`src/rtl/bus_pkg.sv`:
```
`default_nettype none
`timescale 1ns/1ps
// ============================================================================
// Module      : bus_pkg
// Description : Shared types and helpers for the data-side bus interconnect.
//               - bus_state_t : transaction FSM state encoding
//               - REGION_*    : default region indices of the memory map
//               - region_idx  : extracts the region-select field of an address
// Revision    : 1.0 - initial N-slave release
// ============================================================================
package bus_pkg;

    typedef enum logic [1:0] {
        IDLE = 2'd0,
        WAIT = 2'd1,
        RESP = 2'd2
    } bus_state_t;

    // Default map: RAM at 0x0000_0000, GPIO at 0x2000_0000
    localparam int REGION_RAM  = 0;
    localparam int REGION_GPIO = 2;

    // Returns addr[msb:lsb] right-aligned. Bounds are run-time arguments so the
    // same helper serves any field position and address width up to 64 bits.
    function automatic logic [31:0] region_idx(input logic [63:0] addr,
                                               input int          msb,
                                               input int          lsb);
        logic [63:0] mask;
        mask = (64'd1 << (msb - lsb + 1)) - 64'd1;
        return 32'((addr >> lsb) & mask);
    endfunction

endpackage
`default_nettype wire

```
`src/rtl/bus_decoder.sv`:
```
`default_nettype none
`timescale 1ns/1ps
// ============================================================================
// Module      : bus_decoder
// Description : Combinational address-region decoder. Produces a one-hot slave
//               select from addr[SEL_MSB:SEL_LSB] and flags whether the region
//               is backed by a slave port.
// Ports       : i_addr   - address to decode
//               o_sel    - one-hot select (all zero when unmapped)
//               o_mapped - 1 when the region index is below N_SLAVES
// Revision    : 1.0 - initial release
// ============================================================================
module bus_decoder
    import bus_pkg::*;
#(
    parameter int WIDTH    = 32,
    parameter int N_SLAVES = 4,
    parameter int SEL_MSB  = 31,
    parameter int SEL_LSB  = 28
) (
    input  logic [WIDTH-1:0]    i_addr,
    output logic [N_SLAVES-1:0] o_sel,
    output logic                o_mapped
);

    logic [31:0] w_idx;

    assign w_idx    = region_idx(64'(i_addr), SEL_MSB, SEL_LSB);
    assign o_mapped = (w_idx < 32'(N_SLAVES));

    generate
        for (genvar i = 0; i < N_SLAVES; i++) begin : g_sel
            assign o_sel[i] = (w_idx == 32'(i));
        end
    endgenerate

endmodule
`default_nettype wire

```
`src/rtl/bus_interconnect_n.sv`:
```
`default_nettype none
`timescale 1ns/1ps
// ============================================================================
// Module      : bus_interconnect_n
// Description : Single-master, N-slave data bus interconnect. Routes one
//               request at a time to the slave chosen by the address region,
//               waits for that slave's ack (with optional timeout), and returns
//               a one-cycle registered response to the load/store unit.
// Ports       : clk, rst_n                  - clock, async active-low reset
//               m_req/m_we/m_addr/m_wdata   - master request
//               m_ready/m_rdata/m_err       - master response strobe + payload
//               busy                        - FSM not in IDLE
//               s_sel/s_we/s_addr/s_wdata   - slave request (one-hot select)
//               s_rdata/s_ack               - slave responses, flattened
//               err_cnt                     - saturating error-response count
// Revision    : 1.0 - initial N-slave release
// ============================================================================
module bus_interconnect_n
    import bus_pkg::*;
#(
    parameter int WIDTH    = 32,
    parameter int N_SLAVES = 4,
    parameter int SEL_MSB  = 31,
    parameter int SEL_LSB  = 28,
    parameter int TIMEOUT  = 15
) (
    input  logic                      clk,
    input  logic                      rst_n,
    input  logic                      m_req,
    input  logic                      m_we,
    input  logic [WIDTH-1:0]          m_addr,
    input  logic [WIDTH-1:0]          m_wdata,
    output logic                      m_ready,
    output logic [WIDTH-1:0]          m_rdata,
    output logic                      m_err,
    output logic                      busy,
    output logic [N_SLAVES-1:0]       s_sel,
    output logic [N_SLAVES-1:0]       s_we,
    output logic [WIDTH-1:0]          s_addr,
    output logic [WIDTH-1:0]          s_wdata,
    input  logic [N_SLAVES*WIDTH-1:0] s_rdata,
    input  logic [N_SLAVES-1:0]       s_ack,
    output logic [7:0]                err_cnt
);

    localparam int IDX_W = (N_SLAVES > 1) ? $clog2(N_SLAVES) : 1;
    // A zero TIMEOUT still gets a 1-bit counter; it simply never fires.
    localparam int CNT_W = (TIMEOUT > 0) ? $clog2(TIMEOUT + 1) : 1;
    localparam logic [CNT_W-1:0] c_CNT_LAST = CNT_W'((TIMEOUT > 0) ? TIMEOUT - 1 : 0);
    localparam logic [7:0]       c_ERR_MAX  = 8'hFF;

    bus_state_t          r_state;
    bus_state_t          w_state_nxt;

    logic [N_SLAVES-1:0] w_sel;
    logic                w_mapped;
    logic [IDX_W-1:0]    w_idx;
    logic                w_ack;
    logic                w_timeout;

    logic [IDX_W-1:0]    r_idx;
    logic [N_SLAVES-1:0] r_sel;
    logic [N_SLAVES-1:0] r_we;
    logic                r_wr;
    logic [WIDTH-1:0]    r_addr;
    logic [WIDTH-1:0]    r_wdata;
    logic [WIDTH-1:0]    r_rdata;
    logic                r_err;
    logic [CNT_W-1:0]    r_cnt;
    logic [7:0]          r_err_cnt;

    bus_decoder #(
        .WIDTH    (WIDTH),
        .N_SLAVES (N_SLAVES),
        .SEL_MSB  (SEL_MSB),
        .SEL_LSB  (SEL_LSB)
    ) u_decoder (
        .i_addr   (m_addr),
        .o_sel    (w_sel),
        .o_mapped (w_mapped)
    );

    // One-hot to binary; only meaningful when w_mapped is set.
    always_comb begin
        w_idx = '0;
        for (int i = 0; i < N_SLAVES; i++) begin
            if (w_sel[i]) w_idx = IDX_W'(i);
        end
    end

    // Only the ack of the latched target counts; other slaves are ignored.
    assign w_ack     = s_ack[r_idx];
    assign w_timeout = (TIMEOUT > 0) && (r_cnt == c_CNT_LAST);

    always_ff @(posedge clk or negedge rst_n) begin
        if (!rst_n) r_state <= IDLE;
        else        r_state <= w_state_nxt;
    end

    always_comb begin
        w_state_nxt = r_state;
        busy        = 1'b1;
        m_ready     = 1'b0;
        case (r_state)
            IDLE: begin
                busy = 1'b0;
                if (m_req) w_state_nxt = w_mapped ? WAIT : RESP;
            end
            WAIT: begin
                if (w_ack || w_timeout) w_state_nxt = RESP;
            end
            RESP: begin
                m_ready     = 1'b1;
                w_state_nxt = IDLE;
            end
            default: w_state_nxt = IDLE;
        endcase
    end

    // Response payload is loaded only on entry to RESP and cleared on exit,
    // so m_rdata/m_err read as zero whenever m_ready is low.
    always_ff @(posedge clk or negedge rst_n) begin
        if (!rst_n) begin
            r_idx     <= '0;
            r_sel     <= '0;
            r_we      <= '0;
            r_wr      <= 1'b0;
            r_addr    <= '0;
            r_wdata   <= '0;
            r_rdata   <= '0;
            r_err     <= 1'b0;
            r_cnt     <= '0;
            r_err_cnt <= '0;
        end else begin
            case (r_state)
                IDLE: begin
                    if (m_req) begin
                        r_addr  <= m_addr;
                        r_wdata <= m_wdata;
                        r_wr    <= m_we;
                        r_idx   <= w_idx;
                        r_cnt   <= '0;
                        if (w_mapped) begin
                            r_sel <= w_sel;
                            r_we  <= m_we ? w_sel : '0;
                        end else begin
                            r_rdata <= '0;
                            r_err   <= 1'b1;
                        end
                    end
                end
                WAIT: begin
                    if (w_ack) begin
                        r_rdata <= r_wr ? '0 : s_rdata[r_idx*WIDTH +: WIDTH];
                        r_err   <= 1'b0;
                        r_sel   <= '0;
                        r_we    <= '0;
                    end else if (w_timeout) begin
                        r_rdata <= '0;
                        r_err   <= 1'b1;
                        r_sel   <= '0;
                        r_we    <= '0;
                    end else begin
                        r_cnt <= r_cnt + CNT_W'(1);
                    end
                end
                RESP: begin
                    r_rdata <= '0;
                    r_err   <= 1'b0;
                    if (r_err && (r_err_cnt != c_ERR_MAX)) r_err_cnt <= r_err_cnt + 8'd1;
                end
                default: ;
            endcase
        end
    end

    assign m_rdata = r_rdata;
    assign m_err   = r_err;
    assign s_sel   = r_sel;
    assign s_we    = r_we;
    assign s_addr  = r_addr;
    assign s_wdata = r_wdata;
    assign err_cnt = r_err_cnt;

endmodule
`default_nettype wire

```
`config.mk`:
```
export PLATFORM = ihp-sg13g2
export DESIGN_NAME = bus_interconnect_n
export DESIGN_NICKNAME = d
export VERILOG_FILES = /design/src/rtl/bus_pkg.sv /design/src/rtl/bus_decoder.sv /design/src/rtl/bus_interconnect_n.sv
export SDC_FILE = /design/constraint.sdc
export NUM_CORES = 1
export LEC_CHECK = 0
export ABC_AREA = 1
export CAP_MARGIN = 10
export CORE_ASPECT_RATIO = 2
export CORE_MARGIN = 20
export CORE_UTILIZATION = 53
export CTS_CLUSTER_DIAMETER = 100
export DETAILED_ROUTE_END_ITERATION = 10
export DONT_BUFFER_PORTS = 1
export PLACE_DENSITY_LB_ADDON = 0.15
export SLEW_MARGIN = 20
export SYNTH_ARGS = -nofsm -noshare
export SYNTH_HDL_FRONTEND = slang
export SYNTH_SLANG_ARGS = --single-unit
export TNS_END_PERCENT = 1
```
`constraint.sdc`:
```
create_clock -name clk -period 0.9 [get_ports clk]
set_input_delay 0.135 -clock clk [delete_from_list [all_inputs] [get_ports clk]]
set_output_delay 0.135 -clock clk [all_outputs]
set_load 0.05 [all_outputs]
```
# After elaboration in Yosys (flattened, before gate mapping)
# Cells that the tools add are included.
[op_classes] n_addsub=2 mux=35 n_shift=1 n_reduce_logical=12 n_lt_le_gt_ge=2 n_eq_ne=14
[ops] op="2-to-1 mux 32 bit" n=5
[ops] op="indexed part select 128 x 8 -> 32 bit" n=1
[ops] op="one-hot mux 32 bit (3 select lines)" n=1
[ops] op="2-to-1 mux 4 bit" n=10
[ops] op="zero test 32 bit" n=1
[ops] op="one-hot mux 4 bit (2 select lines)" n=3
[ops] op="inequality test 2 bit, second input constant" n=6
[ops] op="AND reduction 4 bit" n=3
[ops] op="2-to-1 mux 2 bit" n=5
[ops] op="adder 8 x 1 -> 8 bit, second input constant" n=1
[ops] op="== test 4 x 2 -> 1 bit, second input constant" n=2
[ops] op="2-to-1 mux 1 bit" n=8
[ops] op="inequality test 8 bit, second input constant" n=1
[ops] op="AND reduction 2 bit" n=3
[ops] op="adder 4 x 1 -> 4 bit, second input constant" n=1
[ops] op="== test 4 x 1 -> 1 bit, second input constant" n=1
[ops] op="== test 4 bit, second input constant" n=1
[ops] op="< comparator 4 x 3 -> 1 bit, second input constant" n=1
[ops] op="one-hot mux 2 bit (2 select lines)" n=1
[ops] op="< comparator 2 x 3 -> 1 bit, second input constant" n=1
[ops] op="inequality test 3 bit, second input constant" n=1
[ops] op="one-hot mux 1 bit (3 select lines)" n=1
[ops] op="nonzero test 3 bit" n=1
[ops] op="binary-select mux 1 bit (select 2 bit)" n=1
[ops] op="other kinds (6)" n=6
[totals] regBits=122 elab_cells=77 output_inout_bits=115

# Longest topological paths before layout
# Gate-level depths: netlist (run 1).
[depth] ltp_word=5 depth_mapped=11 depth_no_buf=9

# Hierarchy
# From an unflattened synthesis (run 1), not the netlist that was laid out.
[hier_totals] hier_cells=649 area_unflattened_um2=11137.4
[by_module_without_submodules] module="bus_interconnect_n" instances=1 area_per_inst_um2=11064.8 cells_per_inst=640 seq_area_each_um2=5976.6
[by_module_without_submodules] module="bus_decoder" instances=1 area_per_inst_um2=72.6 cells_per_inst=9 seq_area_each_um2=0.0

# Worst setup path after synthesis (run 1)
# No wires, ideal clock.
[synth_path] path_type="flip-flop to flip-flop" startpoint="reg r_state[0]" endpoint="reg r_err_cnt[0] (netlist: err_cnt[0])" t_arrival_ns=1.075 slack_ns=-0.306 synth_period_minus_slack_ns=1.206 stages_incl_launch_ff=8 path_cell_list="dfrbpq_1 -> buf_8 -> nor2_1 -> inv_1 -> nor2_1 -> nand2_1 -> buf_4 -> xnor2_1"
[synth_via] elab_chain_cells=2
[synth_rtl] element="start, declared" line_no="bus_interconnect_n.sv:52" rtl="bus_state_t r_state;"
[synth_rtl] element="start signal, assigned" line_no="bus_interconnect_n.sv:97" rtl="else r_state <= w_state_nxt;"
[synth_rtl] element="== test 2 bit" line_no="bus_interconnect_n.sv:135" rtl="case (r_state)"
[synth_rtl] element="AND reduction 2 bit (no line)"
[synth_rtl] element="end signal, assigned" line_no="bus_interconnect_n.sv:170" rtl="if (r_err && (r_err_cnt != c_ERR_MAX)) r_err_cnt <= r_err_cnt + 8'd1;"
[synth_rtl] element="end, declared" line_no="bus_interconnect_n.sv:70" rtl="logic [7:0] r_err_cnt;"
# Every way passes these cells.
# A chain may end at the register's enable or synchronous reset.

# Final worst setup path (run 1)
[layout_path] startpoint="reg r_idx[0]" endpoint="reg r_cnt[3]"
[layout_via] elab_chain_cells=4
[layout_rtl] element="start, declared" line_no="bus_interconnect_n.sv:61" rtl="logic [IDX_W-1:0] r_idx;"
[layout_rtl] element="start signal, assigned" line_no="bus_interconnect_n.sv:141" rtl="r_idx <= w_idx;"
[layout_rtl] element="binary-select mux 1 bit (select 2 bit)" line_no="bus_interconnect_n.sv:92" rtl="assign w_ack = s_ack[r_idx];"
[layout_rtl] element="2-to-1 mux 1 bit (implied by the code)" line_no="bus_interconnect_n.sv:92"
[layout_rtl] element="inequality test 2 bit (no line)"
[layout_rtl] element="AND reduction 4 bit (no line)"
[layout_rtl] element="end signal, assigned" line_no="bus_interconnect_n.sv:164" rtl="r_cnt <= r_cnt + CNT_W'(1);"
[layout_rtl] element="end, declared" line_no="bus_interconnect_n.sv:69" rtl="logic [CNT_W-1:0] r_cnt;"
# Every way passes these cells. The select of a mux whose other input is x is not followed.

==> results.md, run 1 <==
* Worst reg2reg path depth at 10
* Peak per-stage delay on the critical path at 0.22 ns
* CTS tree: done
* Detailed Place HPWL at 22140 um
* DRC viols at 0
* Kind of critical path: flop to flop
* Post-Syn Nets at about 800
* Gr ovfl total at 0
* Fin crit share at 123.8%
* Htree depth at 5
* Critical Path Sink Type: flop
* Worst Skew at between 0.007 and 0.008 ns
* Post-Syn Area at 10850 um^2
* WHS at -0.08376 ns
* Failing checks: hold timing, fanout limit, setup timing
* Leading cell type in the layout, fill and taps excluded: nand2_1
* Yosys warns at 1
* Most used cell, CP: buf_2
* Starting density of the core at 54.76%
* Worst setup margin at -0.2143 ns
* Max Clk Rate at 0.8974 GHz
* Total power at 30.02 mW
* Metal4 WL at 2860 um
* Die height at 242.3 um
* Status: finished, violations left
* # placed instances at 807
* Final cell count without fillers at 1012
* Avg Synthesized Cell Area at ~17 um^2
* Routed wire length at 36670 um
* FF-to-FF End: r_cnt[3]
* Cell row count at 52
* Leakage at 382.1 nW
* Clk slew on worst S/H paths at 0.03 ns
* Post-layout utilization of the core at 86.63%
* CTS max path bufs at 3
* Port bufs at 0
* Final slew viol count at 0
* Tap Count at 0
* Final Hold Viols at 76
* DRT iter0 DRCs at 580
* Antenna viol nets, final at 0
* Vias at 6433
* Setup TNS at -14.58 ns
* Critical path cell sequence: inv_8 > nand2_2 > nand3_1 > nand2_2 > buf_2 > buf_2 > o21ai_1 > buf_2 > nand2_1 > o21ai_1
* Nets at 1207
* Worst Path Arrival at 1.34 ns
* First-pass GRT wire length at 50770 um
* Crit-path leading delay family: buffers and inverters
* N_diodes at 0
* Die width at between 100 and 150 um
* Gate count of the mapped netlist at 622
* Initial antenna violation count at 0
* IO Pins at between 300 and 400
* Die Area at 34210 um^2
* Pwr dens at roughly 1700 nW/um^2
* GRT Total Usage at 13.96%
* Num Clock Sinks at 122
* Hold Path Class: input pin to asynchronous set/reset pin
* Slew HR at 89.29%
* Core box area at 19810 um^2
* Metal3 WL post-DR at 15870 um
* Worst-Skew Late Latency at between 0.3 and 0.4 ns
* Max-fanout violation count at 1
* RSZ-0062 raised after global routing: yes
* #FFs+latches synth at 122
* Register area share after synthesis at approximately 55%
* Unique masters post-synth at 29
* Critical path buffer and inverter count at 4
* Peak supply drop at 22.20 mV
* GP Congestion at 0.6599
* Fin crit period at 1.114 ns
* Commonest cells after routing, fill and taps aside: 144 x nand2_1, 139 x dlygate4sd3_1, 130 x buf_2, 112 x dfrbpq_1, 71 x a21oi_1
* CTS root buf: buf_8
* Worst r2r src: r_idx[0]
* Max FO, Critical Path at 7
* Metal2 wire length at between 15000 and 20000 um
* Vias/cell at 6.357
* Actual slew at the worst max-slew pin at 0.2687 ns
* Worst R2R Setup Slack at -0.21 ns
* DRT Pass-1 Iters at 4
* Vias in the first global route at ~6300
* TritonCTS buffer count at 49
* Startpoint Class: flop
* Area Growth Syn to Fin at 58.19%
* Drt wl/cell at around 36 um
* Layout cell share with drive strength beyond 1 at 30.83%
* CP Data Required Time at 1.13 ns
* Final setup fails at 124
* MaxCap Viol Count at 0
* Slowest-stage cell, CP: dfrbpq_2
* Largest net degree at the start of global routing at 83
## power breakdown
part           internal [mW]  switching [mW]
sequential              9.99           0.855
combinational           4.74            6.94
clock                   5.29            2.21
total                   20.0            10.0
## cell families after synthesis
| kind of cell | after synthesis | synth area share (%) |
|---|---|---|
| compound gates | 129 | 11.39 |
| xor+xnor | 6 | 0.8028 |
| buf+inv | 67 | 5.686 |
| flops | 122 | 55.09 |
| mux | 62 | 10.37 |
| simple gates | 236 | 16.66 |
## worst reg2reg max path, stage by stage (launching register included)
cell,delay [ns]
dfrbpq_2,0.22
inv_8,0.04
nand2_2,0.05
nand3_1,0.06
nand2_2,0.07
buf_2,0.09
buf_2,0.08
o21ai_1,0.11
buf_2,0.14
nand2_1,0.06
o21ai_1,0.05
## cell type report
cell class,count,area [um^2]
Multi-Input combinational cell,433,4442
Fill cell,559,2649
Timing Repair Buffer,375,5020
Sequential cell,122,5995
Inverter,26,163.3
Clock inverter,6,32.66
Clock buffer,50,1511
## stage by stage
stage	worst slack (ns)	area (um^2)
floorplan	-0.1588	10890
global placement	-0.2037	12370
detailed placement	-0.2838	12370
CTS	-0.1817	16560
global route	-0.2763	17160
finish	-0.2143	17160
## routing by layer
layer	track usage, %	part of all wire, %	vias to the layer above
Metal5	0	0.087	-
Metal4	1.433	7.8	8
Metal3	20.82	43	389
Metal2	35.48	49	3069
Metal1	-	-	2967
## worst max path at each step
stage | endpoint | start | cells after the start
floorplan | err_cnt[4] | err_cnt[2] | 9
global placement | m_rdata[6] | r_idx[0] | 7
detailed placement | m_rdata[8] | r_idx[0] | 7
CTS | m_rdata[19] | r_idx[0] | 10
global route | m_rdata[5] | r_idx[0] | 10
finish | r_cnt[3] | r_idx[0] | 10
## registers in the layout (all words and copies together), names as in the netlist
| register | cells |
|---|---|
| s_sel | 4 |
| r_idx | 2 |
| r_cnt | 4 |
| s_addr | 32 |
| s_we | 4 |
| r_wr | 1 |
| err_cnt | 8 |
| s_wdata | 32 |
| m_rdata | 32 |
| m_err | 1 |
| r_state | 2 |
## Yosys cell counts (all sizes together)
master	count	area share (%)
nor2b	1	0.12
buf	41	4.2
dfrbpq	122	55
a21oi	74	6.2
xor2	2	0.27
nor3	5	0.49
nand4	1	0.10
mux2	62	10
nor2	20	1.5
xnor2	4	0.54
nand2	199	14
and2	1	0.084
nand3	6	0.50
or2	1	0.084
a21o	1	0.12
nand2b	2	0.17
inv	26	1.5
o21ai	22	1.8
a22oi	32	3.2
## what timing repair did
| action | 4_1_cts | 5_1_grt |
|---|---|---|
| setup buffers | 1 | 4 |
| endpoints found under the setup margin | 235 | 151 |
| pin swaps | 4 | 7 |
| hold buffers | 139 | 0 |
| hold endpoints to repair | 134 | 0 |
| gates resized for setup | 142 | 104 |
Note: power is estimated with default switching activity, not from simulation.
==> run 2, diff against run 1 <==
--- a/config.mk
+++ b/config.mk
@@ -14,6 +14,7 @@
 export DETAILED_ROUTE_END_ITERATION = 10
 export DONT_BUFFER_PORTS = 1
 export PLACE_DENSITY_LB_ADDON = 0.15
+export SETUP_SLACK_MARGIN = 0.3
 export SLEW_MARGIN = 20
 export SYNTH_ARGS = -nofsm -noshare
 export SYNTH_HDL_FRONTEND = slang
==> results.md, run 2 (same netlist as run 1, synthesis figures left out) <==
* # placed instances at 807 (unchanged)
* P_int at 21.20 mW (was 20.02 mW)
* GP Congestion at 0.6599 (unchanged)
* DRT iter0 DRCs at 624 (was 580)
* Vias/cell at 6.584 (was 6.357)
* Commonest cells after routing, fill and taps aside: 159 x nand2_1, 137 x dlygate4sd3_1, 95 x buf_8, 82 x dfrbpq_1, 72 x a21oi_1 (was 144 x nand2_1, 139 x dlygate4sd3_1, 130 x buf_2, 112 x dfrbpq_1, 71 x a21oi_1)
* Pwr dens at 1779 nW/um^2 (was 1749 nW/um^2)
* Detailed Place HPWL at 22140 um (unchanged)
* GRT Total Usage at 13.97% (was 13.96%)
* DR top layer: Metal5 (unchanged)
* MaxCap Viol Count at 0 (unchanged)
* Area Growth Syn to Fin at 63.86% (was 58.19%)
* Leakage at 377.5 nW (was 382.1 nW)
* IO Pins at 315 (unchanged)
* Core box area at 19810 um^2 (unchanged)
* Final Hold Viols at 92 (was 76)
* Vias in the first global route at 6224 (was 6273)
* CTS max path bufs at 3 (unchanged)
* Worst r2r src: r_idx[0] (unchanged)
* Die Area at 34210 um^2 (unchanged)
* CTS root buf: buf_8 (unchanged)
* Slew HR at 84.19% (was 89.29%)
* Actual slew at the worst max-slew pin at 0.3963 ns (was 0.2687 ns)
* Gate power share at 40.9% (was 38.9%)
* WHS at -0.09845 ns (was -0.08376 ns)
* FF-to-FF End: s_we[1] (was r_cnt[3])
* Num Clock Sinks at 122 (unchanged)
* Status: finished, violations left (unchanged)
* Cell row count at 52 (unchanged)
* CTS tree: done (unchanged)
* Startpoint Class: flop (unchanged)
* Port bufs at 0 (unchanged)
* Leading cell type in the layout, fill and taps excluded: nand2_1 (unchanged)
* Final slew viol count at 0 (unchanged)
* Kind of critical path: flop to flop (unchanged)
* Sw Share at 32.99% (was 33.31%)
* Peak supply drop at 42.23 mV (was 22.20 mV)
* Antenna viol nets, final at 0 (unchanged)
* Critical Path Sink Type: flop (unchanged)
* TritonCTS buffer count at 49 (unchanged)
* DRC viols at 0 (unchanged)
* Worst Path Arrival at 1.37 ns (was 1.34 ns)
* Metal2 wire length at 19040 um (was 17910 um)
* Largest net degree at the start of global routing at 123 (was 83)
* Initial antenna violation count at 0 (unchanged)
* Worst reg2reg path depth at 11 (was 10)
* Failing checks: hold timing, fanout limit, setup timing (unchanged)
* Net Sw Power at 10.44 mW (was 9.999 mW)
* Drt wl/cell at 39.09 um (was 36.24 um)
* Htree depth at 5 (unchanged)
* Worst-Skew Late Latency at 0.36 ns (was 0.37 ns)
* Final setup fails at 124 (unchanged)
* Routed wire length at 39250 um (was 36670 um)
* Fin crit share at 127.0% (was 123.8%)
* Worst setup margin at -0.2430 ns (was -0.2143 ns)
* Sequential Power Share at 35.2% (was 36.1%)
* Hold Path Class: input pin to asynchronous set/reset pin (unchanged)
* Worst R2R Setup Slack at -0.24 ns (was -0.21 ns)
* Metal3 WL post-DR at 16510 um (was 15870 um)
* N_diodes at 0 (unchanged)
* Clk slew on worst S/H paths at 0.02 ns (was 0.03 ns)
* Worst Skew at 0.005707 ns (was 0.007419 ns)
* RSZ-0062 raised after global routing: yes (unchanged)
* DRT Pass-1 Iters at 5 (was 4)
* Gr ovfl total at 0 (unchanged)
* Max Clk Rate at 0.8749 GHz (was 0.8974 GHz)
* Tap Count at 0 (unchanged)
* Layout cell share with drive strength beyond 1 at 32.37% (was 30.83%)
* CP Data Required Time at 1.13 ns (about the same)
* Nets at 1199 (was 1207)
* Vias at 6610 (was 6433)
* Final cell count without fillers at 1004 (was 1012)
* Fin crit period at 1.143 ns (was 1.114 ns)
* Starting density of the core at 54.76% (unchanged)
* First-pass GRT wire length at 50830 um (was 50770 um)
* Die width at 141.2 um (unchanged)
* Max-fanout violation count at 2 (was 1)
* Die height at 242.3 um (unchanged)
* Max FO, Critical Path at 4 (was 7)
* Metal4 WL at 3599 um (was 2860 um)
* Part of the power in the clock network at 23.8% (was 25.0%)
run 2: cell types whose count changed in the layout (fill, tap and decap cells not counted), sizes merged:
cell and delta:
dlygate4sd3 -2, buf -6
run 2: area by class of cell:
class                      count  area (um^2)
multi-input combinational    433         4378
sequential                   122         6049
fill                         467         2034
clock buffer                  50         1511
inverter                      26        163.3
clock inverter                 6        32.66
timing repair buffer         367         5645
run 2: worst max-delay path, stage by stage (launching register included):
cell      delay [ns]
dfrbpq_2        0.22
inv_8           0.04
nand2_2         0.05
nand3_1         0.06
nand2_2         0.07
nand2_2         0.05
buf_2           0.09
nand2_2         0.06
nor2_2          0.14
buf_2           0.13
nand2_1         0.05
o21ai_1         0.05
run 2: power groups by stage:
stage / Clock [mW] / Combinational (mW) / Sequential, mW
final: 7.54 / 12.9 / 11.1
after global routing: 7.84 / 13.5 / 11.3
after floorplan: 0 / 3.82 / 13.5
after global placement: 0 / 9.10 / 10.6
after detailed placement: 0 / 9.27 / 10.6
after CTS: 7.44 / 10.6 / 10.7
run 2: routing by layer:
layer / GRT usage, % / vias to the layer above
Metal4: 1.624 / 10
Metal1: - / 2945
Metal3: 20.46 / 518
Metal2: 35.79 / 3137
Metal5: 0 / -
run 2: worst max-delay path by stage:
stage	slack, ns	start	end	cells after the start
2_1_floorplan	-0.16	err_cnt[2]	err_cnt[4]	9
3_3_place_gp	-0.20	r_idx[0]	m_rdata[6]	7
3_5_place_dp	-0.28	r_idx[0]	m_rdata[8]	7
4_1_cts	-0.18	r_idx[0]	m_rdata[19]	10
5_1_grt	-0.35	err_cnt[0]	err_cnt[6]	8
6_report	-0.24	r_idx[0]	s_we[1]	11
run 2: per-stage QoR:
stage | setup TNS, ns | util, % | total power, mW | cell area [um^2] | setup slack [ns]
floorplan | -12.73 | - | 17.29 | 10890 | -0.1588
global placement | -15.26 | 62.45 | 19.67 | 12370 | -0.2037
detailed placement | -19.59 | 62.45 | 19.91 | 12370 | -0.2838
CTS | -15.07 | 84.35 | 28.77 | 16710 | -0.1817
global route | -25.94 | 89.73 | 32.59 | 17780 | -0.3537
finish | -17.58 | 89.73 | 31.64 | 17780 | -0.2430
run 2: what timing repair did:
item	4_1_cts	5_1_grt
setup buffers	1	3
endpoints found under the hold margin	135	6
setup endpoints to repair	237	237
pin swaps	4	5
hold buffers	133	4
gates resized for setup	190	179
